The PDK used here is IHP SG13G2 with a modified .lib file: the timing, capacitance and power values were changed, while the .lef, .gds and wire RC files are unchanged. All results below are for the modified .lib, and differ from what the original PDK gives.

`config.mk`:
```
export PLATFORM = ihp-sg13g2
export DESIGN_NAME = uart_rx
export DESIGN_NICKNAME = d
export VERILOG_FILES = /design/src/rtl/uart_pkg.sv /design/src/rtl/uart_sync.sv /design/src/rtl/uart_rx.sv
export SDC_FILE = /design/constraint.sdc
export NUM_CORES = 1
export LEC_CHECK = 0
export CORE_MARGIN = 24
export CORE_UTILIZATION = 45
export DETAILED_ROUTE_END_ITERATION = 12
export DONT_BUFFER_PORTS = 1
export LIB_FILES = /design/modified/sg13g2_stdcell_typ_1p20V_25C.lib
export PLACE_DENSITY_LB_ADDON = 0.25
export SLEW_MARGIN = 5
export SYNTH_ARGS = -nofsm -noshare
export SYNTH_HDL_FRONTEND = slang
export SYNTH_SLANG_ARGS = --single-unit
```
`constraint.sdc`:
```
create_clock -name clk -period 3.5 [get_ports clk]
set_clock_uncertainty 0.1 [all_clocks]
set_input_delay 0.875 -clock clk [delete_from_list [all_inputs] [get_ports clk]]
set_output_delay 0.875 -clock clk [all_outputs]
set_load 0.05 [all_outputs]
```
`src/rtl/uart_pkg.sv`:
```
// Shared UART definitions for the receiver and the chain-code byte transmitter.
// Holds the frame constants, the data width and the receiver state type.
package uart_pkg;

  localparam int unsigned DATA_BITS = 8;
  localparam logic        START_BIT = 1'b0;
  localparam logic        STOP_BIT  = 1'b1;

  // Index of the final data bit within a frame.
  localparam logic [2:0]  LAST_BIT_IDX = 3'(DATA_BITS - 1);

  typedef enum logic [2:0] {
    ST_IDLE  = 3'd0,
    ST_START = 3'd1,
    ST_DATA  = 3'd2,
    ST_STOP  = 3'd3,
    ST_BREAK = 3'd4
  } uart_rx_state_e;

endpackage

```
`src/rtl/uart_sync.sv`:
```
// N-flop synchroniser for an asynchronous single-bit input.
// All flops reset to 1 so an idle UART line reads as idle straight out of reset.
// Ports:
//   clk   - system clock
//   reset - asynchronous, active-high
//   d     - asynchronous input
//   q     - synchronised output (N clocks of latency)
module uart_sync #(
  parameter int unsigned N = 2
) (
  input  logic clk,
  input  logic reset,
  input  logic d,
  output logic q
);

  logic [N-1:0] r_sync;

  always_ff @(posedge clk or posedge reset) begin
    if (reset) begin
      r_sync <= '1;
    end else begin
      r_sync <= {r_sync[N-2:0], d};
    end
  end

  assign q = r_sync[N-1];

endmodule

```
`src/rtl/uart_rx.sv`:
```
// 8N1 UART receiver.
// Recovers LSB-first frames from the asynchronous line rx_in, reports each good
// byte with a one-cycle strobe, flags frames whose stop bit is low, and rejects
// start-bit glitches shorter than half a bit period.
// Ports:
//   clk       - system clock, all logic on posedge
//   reset     - asynchronous, active-high
//   rx_in     - serial line, idle high, asynchronous to clk
//   rx_data   - last good byte, held until the next good frame
//   rx_valid  - one-cycle pulse, rx_data updated in the same cycle
//   frame_err - one-cycle pulse when the stop bit samples low
//   rx_busy   - high whenever the receiver is not idle
module uart_rx
  import uart_pkg::*;
#(
  parameter int unsigned CLKS_PER_BIT = 16,
  parameter int unsigned SYNC_STAGES  = 2
) (
  input  logic                 clk,
  input  logic                 reset,
  input  logic                 rx_in,
  output logic [DATA_BITS-1:0] rx_data,
  output logic                 rx_valid,
  output logic                 frame_err,
  output logic                 rx_busy
);

  localparam int unsigned     CNT_W    = $clog2(CLKS_PER_BIT);
  localparam logic [CNT_W-1:0] CNT_HALF = CNT_W'(CLKS_PER_BIT / 2 - 1);
  localparam logic [CNT_W-1:0] CNT_LAST = CNT_W'(CLKS_PER_BIT - 1);

  logic                 w_rx_s;
  uart_rx_state_e       r_state;
  uart_rx_state_e       w_state_nxt;
  logic [CNT_W-1:0]     r_bit_cnt;
  logic [2:0]           r_bit_idx;
  logic [DATA_BITS-1:0] r_shreg;
  logic [DATA_BITS-1:0] r_data;
  logic                 r_valid;
  logic                 r_err;
  logic                 w_valid_nxt;
  logic                 w_err_nxt;
  logic                 w_sample;
  logic                 w_cnt_half;
  logic                 w_cnt_last;

  uart_sync #(
    .N (SYNC_STAGES)
  ) u_sync (
    .clk   (clk),
    .reset (reset),
    .d     (rx_in),
    .q     (w_rx_s)
  );

  assign w_cnt_half = (r_bit_cnt == CNT_HALF);
  assign w_cnt_last = (r_bit_cnt == CNT_LAST);

  always_ff @(posedge clk or posedge reset) begin
    if (reset) begin
      r_state <= ST_IDLE;
    end else begin
      r_state <= w_state_nxt;
    end
  end

  always_comb begin
    w_state_nxt = r_state;
    w_valid_nxt = 1'b0;
    w_err_nxt   = 1'b0;
    w_sample    = 1'b0;
    case (r_state)
      ST_IDLE: begin
        if (w_rx_s == START_BIT) begin
          w_state_nxt = ST_START;
        end
      end
      ST_START: begin
        // Half a period in: still low means a real start bit, otherwise a glitch.
        if (w_cnt_half) begin
          w_state_nxt = (w_rx_s == START_BIT) ? ST_DATA : ST_IDLE;
        end
      end
      ST_DATA: begin
        // START consumed half a period, so full-period counts land mid-bit.
        if (w_cnt_last) begin
          w_sample = 1'b1;
          if (r_bit_idx == LAST_BIT_IDX) begin
            w_state_nxt = ST_STOP;
          end
        end
      end
      ST_STOP: begin
        if (w_cnt_last) begin
          if (w_rx_s == STOP_BIT) begin
            w_valid_nxt = 1'b1;
            w_state_nxt = ST_IDLE;
          end else begin
            w_err_nxt   = 1'b1;
            w_state_nxt = ST_BREAK;
          end
        end
      end
      ST_BREAK: begin
        // Line held low after a bad stop bit: wait for idle before rearming.
        if (w_rx_s == STOP_BIT) begin
          w_state_nxt = ST_IDLE;
        end
      end
      default: begin
        w_state_nxt = ST_IDLE;
      end
    endcase
  end

  always_ff @(posedge clk or posedge reset) begin
    if (reset) begin
      r_bit_cnt <= '0;
      r_bit_idx <= '0;
      r_shreg   <= '0;
      r_data    <= '0;
      r_valid   <= 1'b0;
      r_err     <= 1'b0;
    end else begin
      // Cleared on every state change; also wraps explicitly between data bits
      // so non-power-of-two periods work.
      if ((w_state_nxt != r_state) || w_cnt_last) begin
        r_bit_cnt <= '0;
      end else begin
        r_bit_cnt <= r_bit_cnt + 1'b1;
      end

      if (r_state != ST_DATA) begin
        r_bit_idx <= '0;
      end else if (w_sample) begin
        r_bit_idx <= r_bit_idx + 1'b1;
      end

      if (w_sample) begin
        r_shreg[r_bit_idx] <= w_rx_s;
      end

      r_valid <= w_valid_nxt;
      r_err   <= w_err_nxt;
      if (w_valid_nxt) begin
        r_data <= r_shreg;
      end
    end
  end

  assign rx_data   = r_data;
  assign rx_valid  = r_valid;
  assign frame_err = r_err;
  assign rx_busy   = (r_state != ST_IDLE);

endmodule

```
`ihp-sg13g2_excerpts/config.mk`:
```
# Some lines of ihp-sg13g2/config.mk
# The design's config.mk overrides what is set with ?=.
export DONT_USE_CELLS += \
sg13g2_lgcp_1 \
sg13g2_sighold \
sg13g2_slgcp_1 \
sg13g2_dfrbp_2
export IO_PLACER_V ?= Metal2
export IO_PLACER_H ?= Metal3
export CORE_MARGIN ?= 17.5
export PLACE_DENSITY ?= 0.65
export MIN_ROUTING_LAYER    ?= Metal2
export MAX_ROUTING_LAYER    ?= Metal5
```
`ihp-sg13g2_excerpts/tech.lef`:
```
# Some lines of ihp-sg13g2/lef/sg13g2_tech.lef
LAYER Metal1
  TYPE ROUTING ;
  DIRECTION HORIZONTAL ;
  PITCH 0.42 ;
  WIDTH 0.16 ;
END Metal1
LAYER Metal2
  TYPE ROUTING ;
  DIRECTION VERTICAL ;
  PITCH 0.48 ;
  WIDTH 0.20 ;
END Metal2
LAYER Metal3
  TYPE ROUTING ;
  DIRECTION HORIZONTAL ;
  PITCH 0.42 ;
  WIDTH 0.20 ;
END Metal3
LAYER Metal4
  TYPE ROUTING ;
  DIRECTION VERTICAL ;
  PITCH 0.48 ;
  WIDTH 0.20 ;
END Metal4
LAYER Metal5
  TYPE ROUTING ;
  DIRECTION HORIZONTAL ;
  PITCH 0.42 ;
  WIDTH 0.20 ;
END Metal5
# Some lines of ihp-sg13g2/lef/sg13g2_stdcell.lef
SITE CoreSite
  CLASS CORE ;
  SIZE 0.48 BY 3.78 ;
END CoreSite
```
`ihp-sg13g2_excerpts/setRC.tcl`:
```
# Some lines of ihp-sg13g2/setRC.tcl
# Resistance in kohm and capacitance in pF, per um of wire. Final timing uses extracted values instead.
set_layer_rc -layer Metal2 -resistance 2.53519E-03 -capacitance 1.69121E-04
set_layer_rc -layer Metal3 -resistance 1.54329E-03 -capacitance 1.82832E-04
set_layer_rc -layer Metal4 -resistance 6.31424E-04 -capacitance 1.66454E-04
set_layer_rc -layer Metal5 -resistance 6.84051E-04 -capacitance 8.57431E-05
set_wire_rc -signal -resistance 2.07259E-03 -capacitance 1.73072E-04
set_wire_rc -clock -resistance 2.48603E-03 -capacitance 1.44812E-04
```
`ihp-sg13g2_excerpts/modified/cells.lib`:
```
/* modified .lib (not the original values) */
/* Excerpt of the modified library that the flow read. It holds, for a selection of cell families,
   the type with the most instances after synthesis of the first run. Some cells of the worst setup
   path after synthesis of the first run are included. Some of that path's arcs have their delay
   table, with only the index points near the path's slews and loads. Further tables are examples,
   with their first few index points only. Everything else is left out. */
/* /design/modified/sg13g2_stdcell_typ_1p20V_25C.lib (modified) */
library (sg13g2_stdcell_typ_1p20V_25C) {
  delay_model : table_lookup;
  capacitive_load_unit (1,pf);
  leakage_power_unit : "1pW";
  time_unit : "1ns";
  voltage_unit : "1V";
  input_threshold_pct_fall : 50;
  input_threshold_pct_rise : 50;
  nom_voltage : 1.2;
  output_threshold_pct_fall : 50;
  output_threshold_pct_rise : 50;
  slew_lower_threshold_pct_fall : 20;
  slew_lower_threshold_pct_rise : 20;
  slew_upper_threshold_pct_fall : 80;
  slew_upper_threshold_pct_rise : 80;
  power_lut_template (POWER_7x7ds1) {
    variable_1 : input_transition_time;
    variable_2 : total_output_net_capacitance;
  }
  lu_table_template (TIMING_DELAY_7x7ds1) {
    variable_1 : input_net_transition;
    variable_2 : total_output_net_capacitance;
  }
  power_lut_template (passive_POWER_7x1ds1) {
    variable_1 : input_transition_time;
  }
  cell (sg13g2_a21oi_1) {
    area : 9.072;
    cell_leakage_power : 202.624;
    pin (Y) {
      direction : "output";
      function : "!((A1*A2)+B1)";
      max_capacitance : 0.3;
      timing () {
        related_pin : "A1";
        timing_sense : negative_unate;
        timing_type : combinational;
        cell_rise (TIMING_DELAY_7x7ds1) {
          index_1 ("0.0186, 0.0966, 0.174");
          index_2 ("0.001, 0.0234, 0.039");
          values ( \
            "0.0530085, 0.201934, 0.303672", \
            "0.082092, 0.238613, 0.340829", \
            "0.0980124, 0.269451, 0.372968" \
          );
        }
      }
    }
    pin (A1) {
      direction : "input";
      capacitance : 0.00301392;
    }
    pin (A2) {
      direction : "input";
      capacitance : 0.00304949;
    }
    pin (B1) {
      direction : "input";
      capacitance : 0.00287829;
    }
  }
  cell (sg13g2_and4_1) {
    area : 14.5152;
    cell_leakage_power : 273.436;
    pin (X) {
      direction : "output";
      function : "(A*B*C*D)";
      max_capacitance : 0.3;
      timing () {
        related_pin : "A";
        timing_sense : positive_unate;
        timing_type : combinational;
        cell_rise (TIMING_DELAY_7x7ds1) {
          index_1 ("0.0186, 0.0966, 0.174");
          index_2 ("0.001, 0.0234");
          values ( \
            "0.159296, 0.27531", \
            "0.201404, 0.318378", \
            "0.235795, 0.354053" \
          );
        }
      }
    }
    pin (A) {
      direction : "input";
      capacitance : 0.00182472;
    }
    pin (B) {
      direction : "input";
      capacitance : 0.00192176;
    }
    pin (C) {
      direction : "input";
      capacitance : 0.00191822;
    }
    pin (D) {
      direction : "input";
      capacitance : 0.00192435;
    }
  }
  cell (sg13g2_buf_1) {
    area : 7.2576;
    cell_leakage_power : 94.8726;
    pin (X) {
      direction : "output";
      function : "A";
      max_capacitance : 0.3;
    }
    pin (A) {
      direction : "input";
      capacitance : 0.00187861;
    }
  }
  cell (sg13g2_buf_8) {
    area : 23.5872;
    pin (X) {
      direction : "output";
      function : "A";
      max_capacitance : 2.4;
      timing () {
        related_pin : "A";
        timing_sense : positive_unate;
        timing_type : combinational;
        cell_fall (TIMING_DELAY_7x7ds1) {
          index_1 ("0.0186, 0.0966");
          index_2 ("0.001, 0.1872, 0.312");
          values ( \
            "0.0586279, 0.119583, 0.152801", \
            "0.0931841, 0.155264, 0.188538" \
          );
        }
      }
    }
    pin (A) {
      direction : "input";
      capacitance : 0.0071096;
    }
  }
  cell (sg13g2_dfrbpq_1) {
    area : 48.9888;
    cell_leakage_power : 821.931;
    pin (Q) {
      direction : "output";
      function : "IQ";
      max_capacitance : 0.3;
      timing () {
        related_pin : "CLK";
        timing_sense : non_unate;
        timing_type : rising_edge;
        cell_fall (TIMING_DELAY_7x7ds1) {
          index_1 ("0.0186, 0.0966");
          index_2 ("0.001, 0.0234");
          values ( \
            "0.157371, 0.2133", \
            "0.195732, 0.25179" \
          );
        }
      }
    }
    pin (CLK) {
      direction : "input";
      capacitance : 0.00216035;
      internal_power () {
        rise_power (passive_POWER_7x1ds1) {
          index_1 ("0.0186, 0.0966, 0.174");
          values ( \
            "0.0175644, 0.0169502, 0.0169922" \
          );
        }
      }
    }
    pin (D) {
      direction : "input";
      capacitance : 0.0011073;
    }
    pin (RESET_B) {
      direction : "input";
      capacitance : 0.00396759;
    }
    ff (IQ,IQN) {
      clear : "RESET_B'";
      clocked_on : "CLK";
      next_state : "D";
    }
  }
  cell (sg13g2_inv_1) {
    area : 5.4432;
    cell_leakage_power : 79.384;
    pin (Y) {
      direction : "output";
      function : "!(A)";
      max_capacitance : 0.3;
      timing () {
        related_pin : "A";
        timing_sense : negative_unate;
        timing_type : combinational;
        cell_rise (TIMING_DELAY_7x7ds1) {
          index_1 ("0.0186, 0.0966");
          index_2 ("0.001, 0.0234");
          values ( \
            "0.0185082, 0.0764072", \
            "0.0358501, 0.114641" \
          );
        }
      }
    }
    pin (A) {
      direction : "input";
      capacitance : 0.0026954;
    }
  }
  cell (sg13g2_mux2_1) {
    area : 18.144;
    cell_leakage_power : 278.363;
    pin (X) {
      direction : "output";
      function : "(!S*A0)+(S*A1)";
      max_capacitance : 0.3;
      timing () {
        related_pin : "A0";
        timing_sense : positive_unate;
        timing_type : combinational;
        cell_rise (TIMING_DELAY_7x7ds1) {
          index_1 ("0.0186, 0.0966");
          index_2 ("0.001, 0.0234");
          values ( \
            "0.0653205, 0.123709", \
            "0.0946831, 0.153347" \
          );
        }
      }
      internal_power () {
        related_pin : "S";
        rise_power (POWER_7x7ds1) {
          index_1 ("0.0186, 0.0966");
          index_2 ("0.001, 0.0234, 0.039");
          values ( \
            "0.0105291, 0.0109705, 0.0110024", \
            "0.0104231, 0.0108422, 0.01091" \
          );
        }
      }
    }
    pin (A0) {
      direction : "input";
      capacitance : 0.00186297;
    }
    pin (A1) {
      direction : "input";
      capacitance : 0.00193269;
    }
    pin (S) {
      direction : "input";
      capacitance : 0.00338371;
    }
  }
  cell (sg13g2_nand2_1) {
    area : 7.2576;
    cell_leakage_power : 94.2449;
    pin (Y) {
      direction : "output";
      function : "!(A*B)";
      max_capacitance : 0.3;
      timing () {
        related_pin : "B";
        timing_sense : negative_unate;
        timing_type : combinational;
        cell_fall (TIMING_DELAY_7x7ds1) {
          index_1 ("0.0186, 0.0966, 0.174");
          index_2 ("0.039, 0.0648, 0.108");
          values ( \
            "0.255172, 0.395167, 0.629683", \
            "0.305272, 0.445613, 0.680162", \
            "0.351123, 0.493389, 0.728339" \
          );
        }
      }
    }
    pin (A) {
      direction : "input";
      capacitance : 0.00216445;
    }
    pin (B) {
      direction : "input";
      capacitance : 0.00223359;
    }
  }
  cell (sg13g2_nor2_1) {
    area : 7.2576;
    cell_leakage_power : 87.0697;
    pin (Y) {
      direction : "output";
      function : "!(A+B)";
      max_capacitance : 0.3;
      timing () {
        related_pin : "A";
        timing_sense : negative_unate;
        timing_type : combinational;
        cell_rise (TIMING_DELAY_7x7ds1) {
          index_1 ("0.0186, 0.0966");
          index_2 ("0.001, 0.0234, 0.039");
          values ( \
            "0.0494985, 0.204042, 0.309981", \
            "0.0774205, 0.240767, 0.347063" \
          );
        }
      }
      internal_power () {
        related_pin : "B";
        rise_power (POWER_7x7ds1) {
          index_1 ("0.0186, 0.0966, 0.174");
          index_2 ("0.001, 0.0234");
          values ( \
            "0.00382171, 0.00453653", \
            "0.00367899, 0.00410317", \
            "0.00394263, 0.00406532" \
          );
        }
      }
    }
    pin (A) {
      direction : "input";
      capacitance : 0.00307109;
    }
    pin (B) {
      direction : "input";
      capacitance : 0.00294825;
    }
  }
  cell (sg13g2_o21ai_1) {
    area : 9.072;
    cell_leakage_power : 187.427;
    pin (Y) {
      direction : "output";
      function : "!((A1+A2)*B1)";
      max_capacitance : 0.3;
      timing () {
        related_pin : "A1";
        timing_sense : negative_unate;
        timing_type : combinational;
        cell_rise (TIMING_DELAY_7x7ds1) {
          index_1 ("0.0186, 0.0966, 0.174");
          index_2 ("0.001, 0.0234, 0.039");
          values ( \
            "0.0995938, 0.333204, 0.493166", \
            "0.142069, 0.381488, 0.541871", \
            "0.169687, 0.42281, 0.583781" \
          );
        }
      }
    }
    pin (A1) {
      direction : "input";
      capacitance : 0.0023938;
    }
    pin (A2) {
      direction : "input";
      capacitance : 0.00237183;
    }
    pin (B1) {
      direction : "input";
      capacitance : 0.00227884;
    }
  }
  cell (sg13g2_or3_1) {
    area : 12.7008;
    cell_leakage_power : 123.142;
    pin (X) {
      direction : "output";
      function : "(A+B+C)";
      max_capacitance : 0.3;
      timing () {
        related_pin : "A";
        timing_sense : positive_unate;
        timing_type : combinational;
        cell_rise (TIMING_DELAY_7x7ds1) {
          index_1 ("0.0186, 0.0966, 0.174");
          index_2 ("0.001, 0.0234");
          values ( \
            "0.0658475, 0.134841", \
            "0.107551, 0.176947", \
            "0.135904, 0.206413" \
          );
        }
      }
    }
    pin (A) {
      direction : "input";
      capacitance : 0.00223104;
    }
    pin (B) {
      direction : "input";
      capacitance : 0.00217376;
    }
    pin (C) {
      direction : "input";
      capacitance : 0.00206665;
    }
  }
  cell (sg13g2_xnor2_1) {
    area : 14.5152;
    cell_leakage_power : 198.662;
    pin (Y) {
      direction : "output";
      function : "!(A^B)";
      max_capacitance : 0.3;
      timing () {
        related_pin : "A";
        timing_sense : non_unate;
        timing_type : combinational;
        cell_rise (TIMING_DELAY_7x7ds1) {
          index_1 ("0.0186, 0.0966");
          index_2 ("0.001, 0.0234");
          values ( \
            "0.0495005, 0.169638", \
            "0.0745634, 0.198911" \
          );
        }
      }
    }
    pin (A) {
      direction : "input";
      capacitance : 0.00382282;
    }
    pin (B) {
      direction : "input";
      capacitance : 0.00346005;
    }
  }
}
```
The following results are with the modified .lib, not the original.
## The excerpt's cells in the synthesized netlist of the first run

Instances and area:

| library cell | count | area (um^2) |
|---|---|---|
| dfrbpq_1 | 30 | 1469.7 |
| mux2_1 | 16 | 290.3 |
| nor2_1 | 10 | 72.6 |
| nand2_1 | 8 | 58.1 |
| inv_1 | 7 | 38.1 |
| o21ai_1 | 5 | 45.4 |
| a21oi_1 | 4 | 36.3 |
| xnor2_1 | 3 | 43.5 |
| and4_1 | 2 | 29.0 |
| buf_1 | 2 | 14.5 |
| buf_8 | 1 | 23.6 |
| or3_1 | 1 | 12.7 |
| other types (14) | 25 | 268.5 |
| all cells | 114 | 2402.2 |

## Cell delays on the worst setup path before layout of the first run

Ideal clock, no wire load.

- Kind: register to output
- Clock arrival at the launching flip-flop: 0.0000 ns

Arcs:

| library cell | arc | transitions | input transition (ns) | fanout | load capacitance (pF) | cell delay (ns) | arrival at the output (ns) |
|---|---|---|---|---|---|---|---|
| dfrbpq_1 | CLK->Q | rise->fall | 0.0000 | 1 | 0.0070 | 0.1632 | 0.1632 |
| buf_8 | A->X | fall->fall | 0.0323 | 10 | 0.0272 | 0.0733 | 0.2365 |
| nor2_1 | A->Y | fall->rise | 0.0243 | 3 | 0.0078 | 0.0986 | 0.3351 |
| nand2_1 | B->Y | rise->fall | 0.0986 | 1 | 0.0500 | 0.3663 | 0.7014 |

- Arrival: 0.7014 ns
- Data required time: 2.5250 ns
- Path slack: 1.8236 ns

The following results are with the modified .lib, not the original.
==> results.yml, run 1 <==
outcome:
  outcome: "finished, final reports clean"
final_layout:
  fin_nets: 132
  drive_gt1_frac: 0.101
  layout.cells.non_filler: 129
  layout_common_cells: "dfrbpq_1 (30), mux2_1 (16), nor2_1 (10)"
  mostFrequentLayoutCell: "dfrbpq_1"
  fill_cells: 289
  fin_area_um2: 2560
  num_antenna_cells: 0
  syn_to_final_growth_pct: 6.42
power_and_ir_drop:
  switchingPower_uw: 143
  netSwitchingFraction: 0.121
  pwr-share-comb: 0.091
  seqPwrFrac: 0.714
  powerDensity_nw_per_um2: 463
  ir_drop_v: 0.00405
  p_leak_uw: 0.184
  clock_power_share: 0.195
  p_int_uw: 1040
logic_synthesis:
  yosysTopAreaCellShare: 0.612
  synth_area_leaders: "dfrbpq_1 (61%), mux2_1 (12%), nor2_1 (3.0%)"
  yosysUniqueCellTypes: 26
  seq_area_frac_synth: 0.612
  synth_comb_area_leader: "simple AND/OR/NAND/NOR gates"
  ys.flop_type: "dfrbpq_1"
  syn_nets: 117
  synthXorXnorAreaFrac: 0.0242
  avgSynthCellArea_um2: 21.1
  syn_inst: 114
  yosys.area_share.simple: 0.161
  synth_top_cell_by_area: "dfrbpq_1"
  synth_seq_cells: 30
  synthMuxAreaShare: 0.121
  synth_compound_area_frac: 0.0445
  yosysWarnings: 1
  netlist_area_um2: 2400
clock_network:
  postCtsSetupRepairBufs: 0
  cts_num_sinks: 30
  cts_buffers: 9
  root_buffer: "buf_4"
  clk_latency_ps: 190
  clock_path_buffers: 2
  cts_htree_levels: 3
  cts_tree: "built"
  cts_resized: 0
  path_clk_slew_ps: 30
  cts_hold_buf: 0
worst_hold_path:
  min_path_cells: 0
  hp-class: "reg -> reg"
  worstHoldStart: "u_sync.r_sync[0]$_DFF_PP1_"
  hold_path_end: "u_sync.r_sync[1]$_DFF_PP1_"
setup_path:
  reg2reg_slack_ps: 1950
  critPathKind: "reg -> out"
  cp-end-kind: "output pin"
  critPathSlowestCell: "nand2_1"
  crit_arrival_ps: 920
  path_max_fanout: 4
  cp.required_ps: 2520
  r2r_start: "r_bit_cnt[2]$_DFF_PP0_"
  crit_chain: "nor2_1, nand2_1"
  critPathLaunchType: "flop"
  slowest_delay_ps: 400
  r2r-end: "rx_data[6]$_DFFE_PP0P_"
  ff2ff_path_depth: 5
timing:
  finalHoldViolCount: 0
  fin_ws_ps: 1600
  hold_slack_ps: 99.8
  max_freq_mhz: 527
  setup-tns-final_ps: 0
  min_period_ps: 1900
  tightest_slew_ps: 408
  setup_viol: 0
  drv_fanout: 0
  relSlewSlack: 0.837
  drv_slew: 0
  rsz0062_at_grt: "no"
  period_share: 0.542
route:
  first_pass_iters: 4
  wl_um: 3270
  viasPerCell: 6.35
  ant_nets: 0
  drt-initial-drc-count: 52
  num_vias: 819
  wl_per_cell_um: 25.3
  drcViolationCount: 0
die:
  die-area_um2: 14700
  num_rows: 18
  die_h_um: 121
  ios: 14
  core-area_um2: 4960
  die_width_um: 121
  initial_utilization: 0.484
  tap_cells: 0
grt:
  grt_max_degree: 9
  antenna_found_initial: 0
  grt_usage: 0.0358
  grt_pass1_vias: 877
  grt.overflow.total: 0
  grt_pass1_wl_um: 5440
placement:
  io_buffers: 0
  dp_worst_setup_slack_ps: 1790
  dp.final_hpwl_um: 2440
  gp_congestion: 0.449
  placedInstanceArea_um2: 2410
  place_inst: 118
run:
  maxCapViolCount: 0
## per-stage QoR
step | total power [uW] | util
after floorplan | 953 | -
after global placement | 957 | 0.485
after detailed placement | 959 | 0.485
after CTS | 1190 | 0.515
after global routing | 1220 | 0.515
final | 1180 | 0.515
## routing by layer
| metal | track usage | vias to the layer above | wire [um] |
|---|---|---|---|
| Metal5 | 0 | - | 0 |
| Metal4 | 0 | 0 | 44 |
| Metal3 | 0.0575 | 12 | 1500 |
| Metal2 | 0.0893 | 358 | 1730 |
| Metal1 | - | 449 | - |
## power groups by stage
stage	Clock, uW	Sequential [uW]	Combinational [uW]
finish	231	845	107
global route	248	849	121
global placement	0	850	107
detailed placement	0	852	108
floorplan	0	844	110
CTS	237	845	108
## synthesized netlist by cell type (3+ instances only)
library cell and count:
nand2_1 8, dfrbpq_1 30, mux2_1 16, nor3_1 4, nor2_1 10, a21oi_1 4
o21ai_1 5, xnor2_1 3, nand3_1 6, inv_1 7
## kinds of logic (layout without fill, tap and decap cells)
logic type	after synthesis	count (layout)
flops	30	30
xor+xnor	4	4
buf+inv	11	26
simple gates	42	42
compound gates	11	11
mux	16	16
## sequential cells by signal (all words and copies together) (netlist names)
register       count
r_state            3
u_sync.r_sync      2
r_bit_idx          3
rx_data            8
rx_valid           1
r_bit_cnt          4
r_shreg            8
frame_err          1
## worst max-delay path by stage
stage	from	endpoint	slack, ps	cells past startpoint
2_1_floorplan	r_state[0]$_DFF_PP0_	rx_busy	1820	3
3_3_place_gp	r_state[0]$_DFF_PP0_	rx_busy	1830	2
3_5_place_dp	r_state[0]$_DFF_PP0_	rx_busy	1790	2
4_1_cts	r_state[0]$_DFF_PP0_	rx_busy	1580	2
5_1_grt	r_state[0]$_DFF_PP0_	rx_busy	1480	2
6_report	r_state[0]$_DFF_PP0_	rx_busy	1600	2
## worst max-delay path, delay by kind of cell (launching register included)
kind | cells | cell delay, ps
flops | 1 | 200
simple gates | 2 | 530
## final cells by class
type                    count  area, um^2  share of cell area
flip-flops and latches     30        1470               0.575
clock buffers              11         149              0.0582
inverters                   7        38.1              0.0149
repair buffers              8        58.1              0.0227
multi-input cells          73         842               0.329
(Power assumes the default switching activity.)
==> inputs of run 2 (changes only) <==
==> constraint.sdc (replaced) <==
create_clock -name clk -period 1.8 [get_ports clk]
set_clock_uncertainty 0.1 [all_clocks]
set_input_delay 0.45 -clock clk [delete_from_list [all_inputs] [get_ports clk]]
set_output_delay 0.45 -clock clk [all_outputs]
set_load 0.05 [all_outputs]
The following results are with the modified .lib, not the original.
==> run 2 against run 1 <==
Hold slack worse by 4.5 ps; critical path depth rose by 3; non-clock buffer count increased by 1; design area is 0.28% higher; worst setup slack worse by 1300 ps; final cell count up 0.78%; first-iteration DRC count is 15% higher; clock-buffer cell count unchanged; combinational power is 110% higher; via count increased by 6.0%.
==> results.yml, run 2 (synthesis gave the netlist of run 1 again) <==
outcome:
  outcome: "finished, final reports clean"
clock_network:
  cts_resized: 0
  cts_htree_levels: 3
  cts_buffers: 9
  postCtsSetupRepairBufs: 0
  cts_hold_buf: 0
  path_clk_slew_ps: 30
  cts_tree: "built"
  clock_path_buffers: 2
  clk_latency_ps: 190
  root_buffer: "buf_4"
  cts_num_sinks: 30
setup_path:
  critPathSlowestCell: "and4_1"
  startpoint: "r_bit_cnt[3]$_DFF_PP0_"
  ff2ff_path_depth: 5
  crit_buf_inv: 1
  r2r_start: "r_bit_cnt[3]$_DFF_PP0_"
  critPathTopFamily: "simple AND/OR/NAND/NOR gates"
  r2r-end: "rx_data[5]$_DFFE_PP0P_"
  cp.required_ps: 1770
  path_max_fanout: 7
  crit_end: "rx_data[5]$_DFFE_PP0P_"
  crit_chain: "and4_1, nand4_1, nor2_2, buf_1, mux2_1"
  critPathLaunchType: "flop"
  cp-end-kind: "flop"
  slowest_delay_ps: 310
  reg2reg_slack_ps: 280
  critPathKind: "reg -> reg"
  cp_num_cells: 5
  crit_arrival_ps: 1490
die:
  die_width_um: 121
  die_h_um: 121
  core-area_um2: 4960
  tap_cells: 0
  initial_utilization: 0.484
  die-area_um2: 14700
  ios: 14
  num_rows: 18
timing:
  drv_fanout: 0
  rsz0062_at_grt: "no"
  tightest_slew_ps: 354
  setup_viol: 0
  min_period_ps: 1520
  setup-tns-final_ps: 0
  finalHoldViolCount: 0
  max_freq_mhz: 657
  relSlewSlack: 0.859
  drv_slew: 0
  hold_slack_ps: 95.3
  period_share: 0.846
final_layout:
  drive_gt1_frac: 0.100
  num_antenna_cells: 0
  fin_nets: 133
  utilization: 0.516
  fill_cells: 279
  syn_to_final_growth_pct: 6.72
  layout_common_cells: "dfrbpq_1 (30), mux2_1 (16), nor2_1 (10)"
  mostFrequentLayoutCell: "dfrbpq_1"
placement:
  io_buffers: 0
  dp.final_hpwl_um: 2590
  gp_congestion: 0.461
grt:
  grt_usage: 0.0376
  antenna_found_initial: 0
  grt.overflow.total: 0
  grt_pass1_vias: 907
  grt_max_degree: 9
  grt_pass1_wl_um: 5670
power_and_ir_drop:
  p_leak_uw: 0.185
  powerDensity_nw_per_um2: 905
  ir_drop_v: 0.00434
route:
  first_pass_iters: 4
  num_vias: 868
  ant_nets: 0
  wl_um: 3470
  drcViolationCount: 0
  viasPerCell: 6.68
  wl_per_cell_um: 26.7
  drt-initial-drc-count: 60
worst_hold_path:
  hp-class: "reg -> reg"
  worstHoldStart: "u_sync.r_sync[0]$_DFF_PP1_"
run:
  maxCapViolCount: 0
==> run 2: cell types whose count changed in the layout (fill, tap and decap cells not counted), sizes merged <==
cell  previous run  this run
buf             19        20
==> run 2: metrics by stage <==
| step | area (um^2) | setup WS (ps) | total power, uW | std cells |
|---|---|---|---|---|
| finish | 2560 | 278 | 2320 | 130 |
| CTS | 2560 | 287 | 2330 | 130 |
| detailed placement | 2410 | 289 | 1880 | 119 |
| floorplan | 2400 | 485 | 1850 | 114 |
| global placement | 2410 | 309 | 1870 | 119 |
| global route | 2560 | 186 | 2400 | 130 |
==> run 2: cell type report <==
| type | instances | area [um^2] | area share |
|---|---|---|---|
| multi-input combinational | 73 | 842 | 0.328 |
| sequential | 30 | 1470 | 0.573 |
| timing repair buffer | 9 | 65.3 | 0.0255 |
| inverter | 7 | 38.1 | 0.0149 |
| clock buffer | 11 | 149 | 0.0580 |
==> run 2: metal layers <==
layer   GRT usage  routed length, um  up-vias
Metal1          -                  -      449
Metal3     0.0578               1590       27
Metal5          0                  0        -
Metal4    0.00130                126        0
Metal2     0.0962               1760      392
==> run 2: worst min path at each step <==
stage,end,cells past startpoint
6_report,u_sync.r_sync[1]$_DFF_PP1_,0
5_1_grt,u_sync.r_sync[1]$_DFF_PP1_,0
4_1_cts,u_sync.r_sync[1]$_DFF_PP1_,0
3_5_place_dp,u_sync.r_sync[1]$_DFF_PP1_,0
3_3_place_gp,u_sync.r_sync[1]$_DFF_PP1_,0
2_1_floorplan,u_sync.r_sync[1]$_DFF_PP1_,0
==> run 2: power by group <==
part / switching (uW) / total (uW) / internal [uW]
Combinational: 114 / 223 / 110
Clock: 132 / 452 / 321
Sequential: 49.1 / 1650 / 1600
==> inputs of run 3 (changes only) <==
==> constraint.sdc (replaced) <==
create_clock -name clk -period 1.5 [get_ports clk]
set_clock_uncertainty 0.1 [all_clocks]
set_input_delay 0.375 -clock clk [delete_from_list [all_inputs] [get_ports clk]]
set_output_delay 0.375 -clock clk [all_outputs]
set_load 0.05 [all_outputs]
The following results are with the modified .lib, not the original.
==> run 3 against run 2 <==
Design area is 1.4% higher; critical path type unchanged; routed wire length is 4.4% lower; utilization is 0.73 points higher; hold slack better by 5.4 ps; largest cell class unchanged; global-route usage is 0.13 points lower; fmax is 7.7% higher; clock-buffer cell count stayed put; register-to-register slack worse by 190 ps; sequential share of layout area is 0.80 points lower; non-clock buffer count is 4 higher; sequential cell count stayed put.
==> results.yml, run 3 (synthesis gave the netlist of run 1 again) <==
outcome:
  outcome: "finished, final reports clean"
timing:
  drv_fanout: 0
  fin_ws_ps: 86.2
  hold_slack_ps: 101
  setup_viol: 0
  rsz0062_at_grt: "no"
  setup-tns-final_ps: 0
  finalHoldViolCount: 0
  relSlewSlack: 0.900
  min_period_ps: 1410
  max_freq_mhz: 707
  tightest_slew_ps: 250
  drv_slew: 0
  period_share: 0.943
final_layout:
  multi_input_area_um2: 846
  fin_nets: 137
  ff_latch_area_um2: 1470
  layout_common_cells: "dfrbpq_1 (30), mux2_1 (16), buf_1 (11)"
  syn_to_final_growth_pct: 8.23
  num_antenna_cells: 0
  drive_gt1_frac: 0.119
  fill_cells: 270
  mostFrequentLayoutCell: "dfrbpq_1"
setup_path:
  crit_end: "rx_data[7]$_DFFE_PP0P_"
  ff2ff_path_depth: 5
  path_max_fanout: 7
  critPathLaunchType: "flop"
  r2r_start: "r_bit_cnt[3]$_DFF_PP0_"
  reg2reg_slack_ps: 90
  r2r-end: "rx_data[7]$_DFFE_PP0P_"
  critPathKind: "reg -> reg"
  cp-end-kind: "flop"
  crit_arrival_ps: 1380
  cp.required_ps: 1470
  startpoint: "r_bit_cnt[3]$_DFF_PP0_"
route:
  first_pass_iters: 4
  num_vias: 860
  wl_um: 3320
  viasPerCell: 6.42
  drcViolationCount: 0
  drt-initial-drc-count: 56
  ant_nets: 0
  wl_per_cell_um: 24.8
grt:
  grt.overflow.total: 0
  grt_max_degree: 9
  grt_pass1_vias: 927
  grt_usage: 0.0363
  grt_pass1_wl_um: 5550
  antenna_found_initial: 0
power_and_ir_drop:
  powerDensity_nw_per_um2: 1070
  ir_drop_v: 0.00607
  total_power_uw: 2790
  p_leak_uw: 0.186
die:
  die-area_um2: 14700
  die_width_um: 121
  core-area_um2: 4960
  num_rows: 18
  die_h_um: 121
  initial_utilization: 0.484
  tap_cells: 0
  ios: 14
clock_network:
  clk_latency_ps: 190
  cts_tree: "built"
  cts_num_sinks: 30
  root_buffer: "buf_4"
  cts_buffers: 9
  cts_htree_levels: 3
  clock_path_buffers: 2
  path_clk_slew_ps: 30
placement:
  gp_congestion: 0.457
  dp_worst_setup_slack_ps: 94.5
  dp.final_hpwl_um: 2490
  io_buffers: 0
worst_hold_path:
  hp-class: "reg -> reg"
run:
  maxCapViolCount: 0
[run 3: cell types whose count changed in the layout (fill, tap and decap cells not counted)]
cell	change
buf_1	+2
nor2_1	-1
nor2_2	+1
buf_2	+2
[run 3: routing by layer]
metal / up-vias / track usage / wire length (um)
Metal1: 459 / - / -
Metal2: 393 / 0.0851 / 1710
Metal3: 8 / 0.0625 / 1580
Metal4: 0 / 0 / 29
Metal5: - / 0 / 0
[run 3: repair_timing]
item	CTS	global route
hold buffers	0	0
resized for setup	0	2
endpoints found under the setup margin	0	7
setup buffers	0	1
[run 3: power by group]
part | internal, uW | switching, uW | total (uW)
clock | 385 | 153 | 538
combinational | 145 | 129 | 274
sequential | 1920 | 63.9 | 1980
[run 3: worst min path at each step]
stage,from,end,cells after the start
6_report,u_sync.r_sync[0]$_DFF_PP1_,u_sync.r_sync[1]$_DFF_PP1_,0
5_1_grt,u_sync.r_sync[0]$_DFF_PP1_,u_sync.r_sync[1]$_DFF_PP1_,0
3_3_place_gp,u_sync.r_sync[0]$_DFF_PP1_,u_sync.r_sync[1]$_DFF_PP1_,0
2_1_floorplan,u_sync.r_sync[0]$_DFF_PP1_,u_sync.r_sync[1]$_DFF_PP1_,0
3_5_place_dp,u_sync.r_sync[0]$_DFF_PP1_,u_sync.r_sync[1]$_DFF_PP1_,0
4_1_cts,u_sync.r_sync[0]$_DFF_PP1_,u_sync.r_sync[1]$_DFF_PP1_,0
[run 3: per-stage QoR]
stage / util / area, um^2 / cells
CTS: 0.521 / 2590 / 133
floorplan: - / 2400 / 114
global route: 0.524 / 2600 / 134
finish: 0.524 / 2600 / 134
detailed placement: 0.491 / 2440 / 122
global placement: 0.491 / 2440 / 122
[run 3: final cells by class]
class                      count  area share
clock buffer                  11      0.0572
inverter                       7      0.0147
multi-input combinational     73       0.325
sequential                    30       0.565
timing repair buffer          13      0.0377
[run 3: worst max-delay path, stage by stage, from the launching register on]
cell      delay [ps]
dfrbpq_1         240
and4_1           300
nand4_1          220
nor2_2           160
buf_2            140
mux2_1           140
